<file path="src/rtl/lfsr_prbs_check.sv">
// Self-synchronising PRBS checker for the parallel word stream of the lfsr generator.
// Optional build macro LFSR_PRBS_CHECK_BIT_ERR_EN: err_count accumulates bit errors instead of errored words.
module lfsr_prbs_check #(
  parameter int                    LFSR_WIDTH   = 9,
  parameter logic [LFSR_WIDTH-1:0] LFSR_POLY    = 9'h021,
  parameter int                    DATA_WIDTH   = 8,
  parameter int                    LOCK_COUNT   = 16,
  parameter int                    UNLOCK_COUNT = 4,
  parameter int                    CNT_WIDTH    = 32
) (
  input  logic                  clk,
  input  logic                  rst_n,
  input  logic [DATA_WIDTH-1:0] data_in,
  input  logic                  data_in_valid,
  input  logic                  clear,
  output logic                  locked,
  output logic                  error,
  output logic [CNT_WIDTH-1:0]  err_count,
  output logic [CNT_WIDTH-1:0]  word_count
);

  localparam int SEED_WORDS = (LFSR_WIDTH + DATA_WIDTH - 1) / DATA_WIDTH;
  localparam int SEED_W     = $clog2(SEED_WORDS + 1);
  localparam int GOOD_W     = $clog2(LOCK_COUNT + 1);
  localparam int BAD_W      = $clog2(UNLOCK_COUNT + 1);
  localparam int INC_W      = $clog2(DATA_WIDTH + 1);
  localparam int SUM_W      = CNT_WIDTH + 1;

  typedef enum logic [1:0] {
    SEED,
    HUNT,
    LOCKED
  } state_e;

  state_e                state_q;
  logic [LFSR_WIDTH-1:0] history_q;
  logic [LFSR_WIDTH-1:0] history_d;
  logic [SEED_W-1:0]     seedCnt_q;
  logic [GOOD_W-1:0]     goodCnt_q;
  logic [BAD_W-1:0]      badCnt_q;
  logic                  locked_q;
  logic                  error_q;
  logic [CNT_WIDTH-1:0]  errCount_q;
  logic [CNT_WIDTH-1:0]  wordCount_q;

  logic [LFSR_WIDTH-1:0] predShift;
  logic [LFSR_WIDTH-1:0] rcvShift;
  logic                  feedback;
  logic [DATA_WIDTH-1:0] expWord;
  logic                  mismatch;
  logic [INC_W-1:0]      errInc;
  logic [SUM_W-1:0]      errSum;
  logic [CNT_WIDTH-1:0]  errSat;
  logic [CNT_WIDTH-1:0]  wordSat;

  // History keeps the oldest bit at index 0 and the newest at the MSB. The
  // prediction chain runs only on expected bits, while the next history is
  // built from the received bits, which is what makes the checker resync.
  always_comb begin
    predShift = history_q;
    rcvShift  = history_q;
    feedback  = 1'b0;
    expWord   = '0;
    for (int j = DATA_WIDTH - 1; j >= 0; j--) begin
      feedback   = ^(predShift & LFSR_POLY);
      expWord[j] = feedback;
      predShift  = {feedback, predShift[LFSR_WIDTH-1:1]};
      rcvShift   = {data_in[j], rcvShift[LFSR_WIDTH-1:1]};
    end
    history_d = rcvShift;
  end

  // An all-zero history would predict all zeros forever, so it never counts as a match.
  assign mismatch = (data_in != expWord) || (history_q == '0);

`ifdef LFSR_PRBS_CHECK_BIT_ERR_EN
  logic [DATA_WIDTH-1:0] diffBits;
  logic [INC_W-1:0]      bitErrs;

  assign diffBits = data_in ^ expWord;

  // A zero-guard mismatch can have no differing bits; still charge one error.
  always_comb begin
    bitErrs = '0;
    for (int i = 0; i < DATA_WIDTH; i++) begin
      bitErrs = bitErrs + INC_W'(diffBits[i]);
    end
    errInc = (bitErrs == '0) ? INC_W'(1) : bitErrs;
  end
`else
  assign errInc = INC_W'(1);
`endif

  assign errSum  = {1'b0, errCount_q} + SUM_W'(errInc);
  assign errSat  = errSum[CNT_WIDTH] ? '1 : errSum[CNT_WIDTH-1:0];
  assign wordSat = (&wordCount_q) ? wordCount_q : wordCount_q + CNT_WIDTH'(1);

  // Checker FSM with registered status outputs. Clear is applied last so it
  // overrides any increment made by the same word.
  always_ff @(posedge clk or negedge rst_n) begin
    if (!rst_n) begin
      state_q     <= SEED;
      history_q   <= '0;
      seedCnt_q   <= '0;
      goodCnt_q   <= '0;
      badCnt_q    <= '0;
      locked_q    <= 1'b0;
      error_q     <= 1'b0;
      errCount_q  <= '0;
      wordCount_q <= '0;
    end else begin
      error_q <= 1'b0;
      if (data_in_valid) begin
        history_q <= history_d;
        case (state_q)
          SEED: begin
            if (seedCnt_q == SEED_W'(SEED_WORDS - 1)) begin
              state_q   <= HUNT;
              seedCnt_q <= '0;
              goodCnt_q <= '0;
            end else begin
              seedCnt_q <= seedCnt_q + SEED_W'(1);
            end
          end
          HUNT: begin
            if (mismatch) begin
              goodCnt_q <= '0;
            end else if (goodCnt_q == GOOD_W'(LOCK_COUNT - 1)) begin
              state_q   <= LOCKED;
              locked_q  <= 1'b1;
              goodCnt_q <= '0;
              badCnt_q  <= '0;
            end else begin
              goodCnt_q <= goodCnt_q + GOOD_W'(1);
            end
          end
          LOCKED: begin
            wordCount_q <= wordSat;
            if (mismatch) begin
              error_q    <= 1'b1;
              errCount_q <= errSat;
              if (badCnt_q == BAD_W'(UNLOCK_COUNT - 1)) begin
                state_q   <= HUNT;
                locked_q  <= 1'b0;
                badCnt_q  <= '0;
                goodCnt_q <= '0;
              end else begin
                badCnt_q <= badCnt_q + BAD_W'(1);
              end
            end else begin
              badCnt_q <= '0;
            end
          end
          default: begin
            state_q <= SEED;
          end
        endcase
      end
      if (clear) begin
        errCount_q  <= '0;
        wordCount_q <= '0;
      end
    end
  end

  assign locked     = locked_q;
  assign error      = error_q;
  assign err_count  = errCount_q;
  assign word_count = wordCount_q;

endmodule

</file>
<file path="config.mk">
export PLATFORM = asap7
export DESIGN_NAME = lfsr_prbs_check
export DESIGN_NICKNAME = d
export VERILOG_FILES = /design/src/rtl/lfsr_prbs_check.sv
export SDC_FILE = /design/constraint.sdc
export NUM_CORES = 1
export LEC_CHECK = 0
export BUFFER_PORTS_ARGS = -buffer_cell BUFx2_ASAP7_75t_R
export CELL_PAD_IN_SITES_DETAIL_PLACEMENT = 1
export CELL_PAD_IN_SITES_GLOBAL_PLACEMENT = 2
export CORE_ASPECT_RATIO = 0.75
export CORE_MARGIN = 1
export CORE_UTILIZATION = 40
export CORNER = BC
export CTS_BUF_LIST = BUFx8_ASAP7_75t_R
export DETAILED_ROUTE_END_ITERATION = 6
export HOLD_SLACK_MARGIN = 2.0
export PLACE_DENSITY_LB_ADDON = 0.1
export SLEW_MARGIN = 10
export SYNTH_ARGS = -nofsm -noshare
export SYNTH_HDL_FRONTEND = slang
export SYNTH_SLANG_ARGS = --single-unit
</file>
<file path="constraint.sdc">
# times in ps, capacitances in fF
create_clock -name clk -period 360 [get_ports clk]
set_input_delay 36 -clock clk [delete_from_list [all_inputs] [get_ports clk]]
set_output_delay 36 -clock clk [all_outputs]
set_load 5 [all_outputs]
</file>
## Word-level counts from Yosys, hierarchy flattened

Cells that the tools add are included.

| cells by class | value |
|---|---|
| add/sub/neg operators | 5 |
| eq/ne operators | 12 |
| multiplexer cells | 35 |
| reduce and logical (&&, ||, !) cells | 24 |

Operators with widths:

| kind | number |
|---|---|
| $mux 32 | 9 |
| $reduce_xor 9->1 | 8 |
| $add 32x1->33 const B | 1 |
| $add 32x1->32 const B | 1 |
| $reduce_and 32->1 | 1 |
| $mux 5 | 5 |
| $pmux 5 s3 | 1 |
| $mux 2 | 6 |
| $mux 3 | 4 |
| $ne 2x2->1 const B | 6 |
| $reduce_and 6->1 | 2 |
| $logic_not 9->1 | 1 |
| $ne 8x8->1 | 1 |
| $reduce_bool 2->1 | 4 |
| $mux 1 | 7 |
| $pmux 2 s3 | 1 |
| $pmux 3 s2 | 1 |
| $reduce_and 3->1 | 2 |
| $add 5x1->5 const B | 1 |
| $eq 5x4->1 const B | 1 |
| $reduce_and 5->1 | 1 |
| $eq 2x1->1 const B | 2 |
| $reduce_and 4->1 | 1 |
| $add 3x1->3 const B | 1 |
| 8 further kinds | 8 |

| storage, ports and cells | value |
|---|---|
| register bits | 87 |
| input bits | 12 |
| output and inout port bits | 66 |
| logic and storage cells | 85 |

## Logic depth before layout (Yosys ltp)

Gate-level depths: netlist (run 1).

| logic depth | value |
|---|---|
| depth after elaboration | 8 |
| depth in mapped cells | 9 |
| mapped depth without buffers | 7 |

## Worst setup path after synthesis (run 1)

OpenSTA, ideal clock, no wires.

| timing path | value |
|---|---|
| path type | register to register |
| start | register wordCount_q[1], in the netlist word_count[1] |
| end | register wordCount_q[29], in the netlist word_count[29] |
| setup time | 14.6 ps |
| arrival | 263.1 ps |
| required time | 345.4 ps |
| slack | 82.4 ps |
| cell stages (with the launch flop) | 9 |
| path buffers | 1 |
| clock period less this slack | 277.6 ps |
| path through | DFFASRHQNx1 OR4x2 OR4x1 BUFx6f OR5x1 OR3x2 NOR3x2 XNOR2x2 AND2x4 |

| between the ends | value |
|---|---|
| cells in the longest elaborated chain, start to end | 5 |
| elaborated cells between the ends (all ways) | 8 |
| those cells by class | 1 x add/sub; 1 x eq/ne; 4 x mux; 2 x reduce/logical |

Ends and longest elaborated chain:

| what | RTL line | RTL |
|---|---|---|
| start, declared | 44 | `logic [CNT_WIDTH-1:0] wordCount_q;` |
| start signal, assigned | 138 | `wordCount_q <= wordSat;` |
| $add 32x1->32 | 96 | `assign wordSat = (&wordCount_q) ? wordCount_q : wordCount_q + CNT_WIDTH'(1);` |
| $mux 32 | 96 |  |
| $mux 32 | 115 | `case (state_q)` |
| $mux 32 | 113 | `if (data_in_valid) begin` |
| $mux 32 | 159 | `if (clear) begin` |

Parallel ways exist; a longest one is shown, timed or not. The select of a mux whose other input is x is not followed.
A chain may end at the register's enable or synchronous reset.

## Worst setup path after layout (run 1)

| timing path | value |
|---|---|
| start | register wordCount_q[0], in the netlist word_count[0] |
| end | register wordCount_q[2], in the netlist word_count[2] |

Same word-level chain as after synthesis.

==> results.md, run 1 <==
* Clk root buf: BUFx8
* First-pass GRT wire length at 2400 µm
* Multi-input logic area at 33.3 µm²
* Final core utilization at 48.3%
* Max VDD drop at 3080 µV
* TritonCTS buffer count at 9
* Worst-Skew Late Latency at 42 ps
* M3 Track Usage GR at 15.3%
* Dpl hpwl at 1060 µm
* Worst min-delay path class: primary input to flop
* Worst-path cell chain: OR4x2 > OR4x1 > OR3x1 > OAI21x1 > NOR3x1 > XNOR2x2 > AND2x2
* Worst setup EP type: flop
* Synth top cells by count: 87 x DFFASRHQNx1, 87 x INVx1, 45 x OR3x1
* Vias at 5107
* Ys Warns at 1
* IO Pins at 78
* Fraction of registers with async set/reset at 100%
* Netlist cell types at 35
* Post-CTS Hold Buffers at 0
* Clk sinks at 87
* Mapped Area at 71.9 µm²
* Max Root-Sink Buffers at 2
* Arr. time, crit path at 346 ps
* Register area at 33.0 µm²
* Share of cells above drive strength 1 at 25.4%
* Max cap viols at 0
* CTS H-tree lvls at 3
* Core ar. at 175 µm²
* Clk_skew at 3.10 ps
* Crit Path Max Fanout at 15
* Final TNS setup at 0 ps
* Area growth syn-to-layout at 17.7%
* Number of global-route vias before repair at 5045
* Dpl cell area at 82.6 µm²
* RD Place Congestion at 0.555
* RSZ-0062 raised after global routing: no
* CTS resizes at 0
* Starting Density at 41.0%
* Final Instance Area at 84.6 µm²
* Synthesized flop and latch total at 87
* Post-synth top area cell: DFFASRHQNx1
* Setup crit start kind: flop
* Slew Limit Fails at 0
* Setup slack at placement at 43.8 ps
* Hold_ws at 8.09 ps
* Drt pass-1 iters at 5
* Post-CTS Setup Repair Bufs at 0
* Reg clk slew, reported paths at 14 ps
* LEAKAGE at 39.6 nW
* N_diodes at 0
* Die width at 17.5 µm
* Filler instances at 1213
* Overall die height at 13.6 µm
* CP Class: flop to flop
* Final worst path period share at 88.3%
* Grt ovf at 0
* Final min period at 318 ps
* Yosys top cell area share at 45.9%
* Syn_area_per_cell at 0.140 µm²
* Largest net degree at the start of global routing at 46
* Synth top area cells: DFFASRHQNx1 46%, OR3x1 5.5%, INVx1 5.3%
* CTS tree: built
* Status: completed
* CP max stage delay at 52 ps
* R2r setup slk at 42 ps
* First DRT Iteration DRCs at 122
* Fmax at 3.15 GHz
* Num rows at 42
* Cells after synthesis at 515
* Vias per cell at 6.71
* CP Data Required Time at 388 ps
* Drt drc at 0
* Final Worst Setup Slack at 42.1 ps
* Buffers on Ports at 77
* Pwr Density at 7130 nW/µm²
* Routed len/inst at 1.92 µm
* Most used routing layer: M2
* Die area at 238 µm²
* Worst-margin pin slew at 160 ps
* Sequential cell area fraction in the yosys report at 45.9%
* CP max stage cell: DFFASRHQNx1
* Slew Limit Headroom at 49.9%
* Gr usage total at 7.75%
* Global routing usage on M2 at 17.8%
* Final setup viols at 0
* Top FF cell, synth: DFFASRHQNx1
* Hold violation count in the final report at 0
* Antenna Nets Post-Route at 0
* M4 GRT Util at 3.00%
* Final net count at 685
* Final wirelength at 1460 µm
-- per-layer routing --
| metal | share of wire (%) | wire length (µm) |
|---|---|---|
| M6 | 0 | 0 |
| M3 | 47 | 686 |
| M2 | 42 | 612 |
| M7 | 0 | 0 |
| M4 | 8.4 | 122 |
| M5 | 2.5 | 36 |
-- cells by family after synthesis --
| group | after synthesis | share of synthesized area [%] |
|---|---|---|
| other cells | 1 | 0.0609 |
| xor+xnor | 16 | 3.57 |
| compound gates | 92 | 14.6 |
| simple gates | 210 | 28.2 |
| flops | 87 | 45.9 |
| buf+inv | 109 | 7.67 |
-- worst paths after layout --
check / cells after the start / to / startpoint
max: 7 / word_count[2] / word_count[0]
min: 2 / history_q[8] / data_in[0]
max in group asynchronous: 2 / err_count[14] / rst_n
max reg2reg: 7 / word_count[2] / word_count[0]
min in group asynchronous: 1 / word_count[12] / rst_n
min reg2reg: 1 / badCnt_q[2] / badCnt_q[2]
-- where the power goes --
group          leakage, nW  switching (mW)  internal, mW
Clock                 1.62           0.123         0.129
Combinational         29.1          0.0605        0.0411
Sequential            8.92          0.0172         0.233
Total                 39.6           0.201         0.403
-- sequential cells by signal, indices dropped and copies added (netlist names) --
name / count
badCnt_q: 3
err_count: 32
error: 1
goodCnt_q: 5
history_q: 9
locked: 1
seedCnt_q: 2
state_q: 2
word_count: 32
-- critical path, delay by kind of cell, from the launching register on --
family / cells / cell delay [ps]
xor+xnor: 1 / 27
simple gates: 5 / 177
compound gates: 1 / 43
flops: 1 / 52
-- through the flow --
stage | cells | power, mW
6_report | 761 | 0.603
4_1_cts | 761 | 0.611
3_3_place_gp | 746 | 0.357
3_5_place_dp | 746 | 0.358
2_1_floorplan | 601 | 0.340
5_1_grt | 761 | 0.626
-- cell type report --
class / count / area share (%)
Clock inverter: 5 / 0.276
Timing Repair Buffer: 83 / 7.39
Tap cell: 84 / 2.89
Tie cell: 87 / 4.50
Inverter: 87 / 4.50
Clock buffer: 10 / 2.07
Multi-Input combinational cell: 318 / 39.4
Sequential cell: 87 / 39.0
-- placed cells by master, fill, tap and decap left out, drive strengths merged --
cell type   n
OA211      21
DFFASRHQN  87
AND4        8
NAND3       3
OAI21      27
NOR2       19
AND3       33
OR2        15
INV        92
TIEHI      87
AOI21      11
OR5         7
NAND2      30
AO221       1
AND5        1
OA21        8
AO31        1
XNOR2      15
AO21       18
AOI211      3
NOR3       10
OA222       1
XOR2        1
OR4        26
AOI22       1
BUF        93
AND2       12
OR3        46
Power figures use the tool's default switching activity.
==> run 2: changes to the inputs <==
--- a/config.mk
+++ b/config.mk
@@ -5,15 +5,15 @@
 export SDC_FILE = /design/constraint.sdc
 export NUM_CORES = 1
 export LEC_CHECK = 0
-export BUFFER_PORTS_ARGS = -buffer_cell BUFx2_ASAP7_75t_R
 export CELL_PAD_IN_SITES_DETAIL_PLACEMENT = 1
 export CELL_PAD_IN_SITES_GLOBAL_PLACEMENT = 2
 export CORE_ASPECT_RATIO = 0.75
 export CORE_MARGIN = 1
-export CORE_UTILIZATION = 40
+export CORE_UTILIZATION = 43
 export CORNER = BC
 export CTS_BUF_LIST = BUFx8_ASAP7_75t_R
 export DETAILED_ROUTE_END_ITERATION = 6
+export DONT_BUFFER_PORTS = 1
 export HOLD_SLACK_MARGIN = 2.0
 export PLACE_DENSITY_LB_ADDON = 0.1
 export SLEW_MARGIN = 10
==> run 2 against run 1 <==
Net effect: via count shrank 3.4%; largest cell class unchanged; sequential power is essentially flat; first-iteration DRC count shrank 6.6%; non-clock buffer count shrank 62; sequential share of layout area grew 2.3 points; worst setup slack lost 3.9 ps; count of clock-buffer cells in the layout shrank 1; clock power shrank 5%; fmax shrank 1.2%.
==> results.md, run 2 (synthesis gave the netlist of run 1 again) <==
* CP Class: flop to flop
* Clock power share at 40.6% (-1.1 points)
* Commonest non-fill, non-tap cells in the layout: 90 x INVx1, 87 x DFFASRHQNx1, 87 x TIEHIx1
* Int Pwr at 0.392 mW (-2.8%)
* Die area at 223 µm² (-6.1%)
* R2r setup slk at 38 ps (-4 ps)
* Most common cell after layout, fill and taps aside: INVx1
* Number of global-route vias before repair at 4804 (-4.8%)
* First DRT Iteration DRCs at 114 (-6.6%)
* Max cap viols at 0 (unchanged)
* Final worst path period share at 89.4% (+1.1 points)
* IO Pins at 78 (unchanged)
* TritonCTS buffer count at 9 (unchanged)
* Clk sinks at 87 (unchanged)
* RSZ-0062 raised after global routing: no
* Reg-to-Reg Start: word_count[1]
* Wl on M2 at 605 µm (-1.1%)
* Dpl hpwl at 1030 µm (-2.4%)
* Antenna Nets Post-Route at 0 (unchanged)
* Largest net degree at the start of global routing at 88 (+91%)
* Sw power at 0.198 mW (-1.0%)
* LEAKAGE at 34.9 nW (-12%)
* Worst min-delay path class: primary input to async pin
* Clk root buf: BUFx8
* Area growth syn-to-layout at 11.1%
* Vias at 4933 (-3.4%)
* Drt pass-1 iters at 3 (-2)
* Filler instances at 1106 (-8.8%)
* Worst-margin pin slew at 123 ps (-37.6 ps)
* Final wirelength at 1470 µm (+0.75%)
* Vias per cell at 7.09 (+5.6%)
* Reg2reg end: word_count[2]
* Worst setup EP type: flop
* Core ar. at 164 µm² (-6.1%)
* Final TNS setup at 0 ps (unchanged)
* CP Data Required Time at 388 ps (about the same)
* CTS tree: built
* Share of cells above drive strength 1 at 17.9% (-7.5 points)
* Setup slack at placement at 43.1 ps (-0.758 ps)
* Placed cell count at 664 (-11%)
* Final Worst Setup Slack at 38.2 ps (-3.87 ps)
* Setup crit start kind: flop
* First-pass GRT wire length at 2400 µm (-0.33%)
* Final setup viols at 0 (unchanged)
* N_diodes at 0 (unchanged)
* Final net count at 623 (-9.1%)
* Fin cells at 696 (-8.5%)
* Clk_skew at 3.39 ps (+0.290 ps)
* Fmax at 3.11 GHz (-1.2%)
* Status: completed
* Crit Path Max Fanout at 14 (-1)
* Comb pwr share at 17.1% (+0.3 points)
* Drt drc at 0 (unchanged)
* Reg power frac at 42.4% (+0.9 points)
* M4 routed WL at 119 µm (-2.5%)
* Max VDD drop at 3430 µV (+11%)
* Hold violation count in the final report at 0 (unchanged)
* Pwr Density at 7390 nW/µm² (+3.7%)
* Slew Limit Headroom at 61.7% (+12 points)
* Arr. time, crit path at 349 ps (+3 ps)
* Max Root-Sink Buffers at 2 (unchanged)
* Post-CTS Setup Repair Bufs at 0 (unchanged)
* Switching fraction of total power at 33.6% (+0.40 points)
* Num rows at 41 (-2.4%)
* Overall die height at 13.2 µm (-3.0%)
* CP max stage delay at 53 ps (about the same)
* Buffers on Ports at 0 (-100%)
* CP max stage cell: DFFASRHQNx1
* RD Place Congestion at 0.546 (-1.6%)
* Final min period at 322 ps (+3.87 ps)
* Hold_ws at 3.95 ps (-4.14 ps)
* Slew Limit Fails at 0 (unchanged)
* CTS H-tree lvls at 3 (unchanged)
* Grt ovf at 0 (unchanged)
* Tot Pwr at 0.590 mW (-2.2%)
* Die width at 16.9 µm (-3.1%)
* Reg2reg path depth at 7 (unchanged)
* DR WL M3 at 704 µm (+2.6%)
* Routed len/inst at 2.11 µm (+10%)
* Worst-Skew Late Latency at 42 ps (about the same)
* Gr usage total at 8.20% (+0.44 points)
* CP Launch Point: word_count[1]
* Starting Density at 43.7% (+2.7 points)
* Worst-path cell chain: OR4x2 > OR4x1 > OR3x1 > OAI21x1 > NOR3x1 > XNOR2x2 > AND2x2
* Reg clk slew, reported paths at 13 ps (about the same)
[run 2: changes by cell type in the layout (fill, tap and decap cells not counted), sizes merged]
cell,previous run,this run
BUF,93,30
[run 2: per-stage QoR]
| step | cell area (µm²) | utilization, % |
|---|---|---|
| 2_1_floorplan | 75.6 | - |
| 3_3_place_gp | 76.6 | 46.6 |
| 3_5_place_dp | 76.6 | 46.6 |
| 4_1_cts | 79.8 | 48.6 |
| 5_1_grt | 79.8 | 48.6 |
| 6_report | 79.8 | 48.6 |
[run 2: cell type report]
cell class | instances | area, µm² | share of cell area (%)
tie cells | 87 | 3.81 | 4.77
clock inverters | 5 | 0.248 | 0.311
repair buffers | 21 | 1.68 | 2.10
well taps | 82 | 2.39 | 3.00
multi-input cells | 318 | 33.3 | 41.8
inverters | 87 | 3.81 | 4.77
flip-flops and latches | 87 | 33.0 | 41.3
clock buffers | 9 | 1.57 | 1.97
[run 2: power groups by stage]
stage	Clock, mW	Combinational, mW	Sequential, mW
floorplan	0	0.0916	0.249
global placement	0	0.0852	0.255
detailed placement	0	0.0863	0.255
CTS	0.245	0.101	0.250
global route	0.255	0.107	0.251
finish	0.239	0.101	0.250
[run 2: worst max path at each step]
stage | to | slack, ps | cells after the start
final | word_count[2] | 38 | 7
after global placement | word_count[2] | 50 | 7
after floorplan | word_count[29] | 82 | 8
after CTS | word_count[2] | 40 | 7
after detailed placement | word_count[2] | 43 | 7
after global routing | word_count[2] | 27 | 7
[run 2: what timing repair did]
action                     CTS  global route
hold buffers                18             0
hold endpoints to repair   106             0
setup endpoints to repair    0             0
[run 2: routing by layer]
layer / up-vias / share of wire (%) / global-route usage [%]
M1: 1847 / - / -
M2: 2824 / 41 / 19.0
M3: 214 / 48 / 15.9
M4: 48 / 8.1 / 3.42
M5: 0 / 2.7 / 2.08
M6: 0 / 0 / 0
M7: - / 0 / 0
[run 2: critical path, delay by kind of cell (launching register included)]
kind	cells	cell delay [ps]
AOI/OAI and AO/OA	1	42
and+or+nand+nor	5	179
DFF	1	53
xor gates and xnor gates	1	27
==> run 3: changes to the inputs <==
--- a/config.mk
+++ b/config.mk
@@ -16,6 +16,7 @@
 export DONT_BUFFER_PORTS = 1
 export HOLD_SLACK_MARGIN = 2.0
 export PLACE_DENSITY_LB_ADDON = 0.1
+export RECOVER_POWER = 25
 export SLEW_MARGIN = 10
 export SYNTH_ARGS = -nofsm -noshare
 export SYNTH_HDL_FRONTEND = slang
==> run 3 against run 2 <==
Net effect: register-to-register slack is essentially flat; clock skew hardly changed; fmax grew 0.18%; hold slack gained 1.2 ps; worst setup slack improved by 0.57 ps; count of clock-buffer cells in the layout unchanged; via count is 0.22% higher; largest power group unchanged.
==> results.md, run 3 (synthesis gave the netlist of run 1 again) <==
* Die area at 223 µm² (unchanged)
* Status: completed
* Hold violation count in the final report at 0 (unchanged)
* Fin cells at 696 (unchanged)
* Worst min-delay path class: primary input to flop
* Final setup viols at 0 (unchanged)
* Placed cell count at 664 (unchanged)
* Most common cell after layout, fill and taps aside: INVx1
* CTS H-tree lvls at 3 (unchanged)
* Clk_skew at 3.38 ps (-0.00643 ps)
* CTS tree: built
* Die width at 16.9 µm (unchanged)
* Dpl hpwl at 1030 µm (unchanged)
* Worst Hold Launch: data_in_valid
* Worst-path cell chain: OR4x2 > OR4x1 > OR3x1 > OAI21x1 > NOR3x1 > XNOR2x2 > AND2x2
* Arr. time, crit path at 349 ps (about the same)
* CP Class: flop to flop
* Routed len/inst at 2.11 µm (about the same)
* Final core utilization at 48.5% (-0.062 points)
* LEAKAGE at 34.8 nW (-0.31%)
* First-pass GRT wire length at 2400 µm (unchanged)
* Reg2reg end: word_count[2]
* Clk sinks at 87 (unchanged)
* Tot Pwr at 0.590 mW (about the same)
* Commonest non-fill, non-tap cells in the layout: 90 x INVx1, 87 x DFFASRHQNx1, 87 x TIEHIx1
* Fmax at 3.11 GHz (+0.18%)
* Area growth syn-to-layout at 10.9%
* RSZ-0062 raised after global routing: no
* Overall die height at 13.2 µm (unchanged)
* Gr usage total at 8.20% (unchanged)
* Final worst path period share at 89.2% (-0.16 points)
* TritonCTS buffer count at 9 (unchanged)
* Grt ovf at 0 (unchanged)
* Worst-Skew Late Latency at 42 ps (about the same)
* Max cap viols at 0 (unchanged)
* Reg-to-Reg Start: word_count[1]
* First DRT Iteration DRCs at 101 (-11%)
* Vias per cell at 7.10 (+0.22%)
* Worst setup EP type: flop
* Hold_ws at 5.11 ps (+1.16 ps)
* Antenna Nets Post-Route at 0 (unchanged)
* Drt pass-1 iters at 3 (unchanged)
* Pwr Density at 7400 nW/µm² (about the same)
* Core ar. at 164 µm² (unchanged)
* Reg clk slew, reported paths at 14 ps (about the same)
* WHS Endpoint: badCnt_q[1]
* Worst-margin pin slew at 308 ps (+185 ps)
* Max Root-Sink Buffers at 2 (unchanged)
* Drt drc at 0 (unchanged)
* Buffers on Ports at 0 (unchanged)
* Crit Path Max Fanout at 14 (unchanged)
* Final min period at 321 ps (-0.571 ps)
* CP max stage delay at 53 ps (about the same)
* Slew Limit Headroom at 3.81% (-58 points)
* CP max stage cell: DFFASRHQNx1
* Final wirelength at 1470 µm (about the same)
* Reg2reg path depth at 7 (unchanged)
* RD Place Congestion at 0.546 (unchanged)
* Final net count at 623 (unchanged)
* Post-CTS Setup Repair Bufs at 0 (unchanged)
* Num rows at 41 (unchanged)
* Starting Density at 43.7% (unchanged)
* R2r setup slk at 39 ps (about the same)
* Vias at 4944 (+0.22%)
* Slew Limit Fails at 0 (unchanged)
* Clk root buf: BUFx8
* Setup crit start kind: flop
* Max VDD drop at 3430 µV (about the same)
* N_diodes at 0 (unchanged)
* CP Data Required Time at 388 ps (about the same)
* Share of cells above drive strength 1 at 17.9% (unchanged)
* IO Pins at 78 (unchanged)
* Final TNS setup at 0 ps (unchanged)
* Largest net degree at the start of global routing at 88 (unchanged)
* Number of global-route vias before repair at 4804 (unchanged)
* Hold depth at 2
-- run 3: cell count changes in the layout (fill, tap and decap cells not counted) --
cell,change
BUFx8,-1
BUFx2,+1
-- run 3: cell type report --
| type | instances | area (µm²) |
|---|---|---|
| well taps | 82 | 2.39 |
| clock buffers | 9 | 1.57 |
| tie cells | 87 | 3.81 |
| repair buffers | 21 | 1.57 |
| flip-flops and latches | 87 | 33.0 |
| inverters | 87 | 3.81 |
| multi-input cells | 318 | 33.3 |
| clock inverters | 5 | 0.248 |
| fillers | 1108 | 84.7 |
-- run 3: power breakdown --
part,switching (mW),internal (mW)
combinational,0.0587,0.0415
clock,0.123,0.117
sequential,0.0171,0.233
total,0.199,0.391
-- run 3: metal layers --
layer / wire length (µm) / track usage [%] / part of all wire [%]
M6: 0 / 0 / 0
M7: 0 / 0 / 0
M5: 39 / 2.08 / 2.7
M3: 707 / 15.9 / 48
M2: 600 / 19.0 / 41
M4: 122 / 3.42 / 8.3
-- run 3: worst max path at each step --
stage / from / to / slack (ps) / cells after the start
finish: word_count[1] / word_count[2] / 39 / 7
global route: word_count[1] / word_count[2] / 27 / 7
CTS: word_count[0] / word_count[2] / 40 / 7
detailed placement: word_count[0] / word_count[2] / 43 / 7
global placement: word_count[1] / word_count[2] / 50 / 7
floorplan: word_count[1] / word_count[29] / 82 / 8
-- run 3: per-stage QoR --
stage	setup slack, ps	area (µm²)
floorplan	82.4	75.6
global placement	49.6	76.6
detailed placement	43.1	76.6
CTS	40.0	79.8
global route	26.8	79.7
finish	38.8	79.7
-- run 3: critical path, delay by kind of cell (launching register included) --
kind                      cells  cell delay [ps]
and+or+nand+nor               5              179
DFF                           1               53
AOI/OAI and AO/OA             1               43
xor gates and xnor gates      1               27
-- run 3: timing repair --
action	in CTS	in global routing
hold buffers	18	0
endpoints found under the hold margin	106	0
setup endpoints to repair	0	0
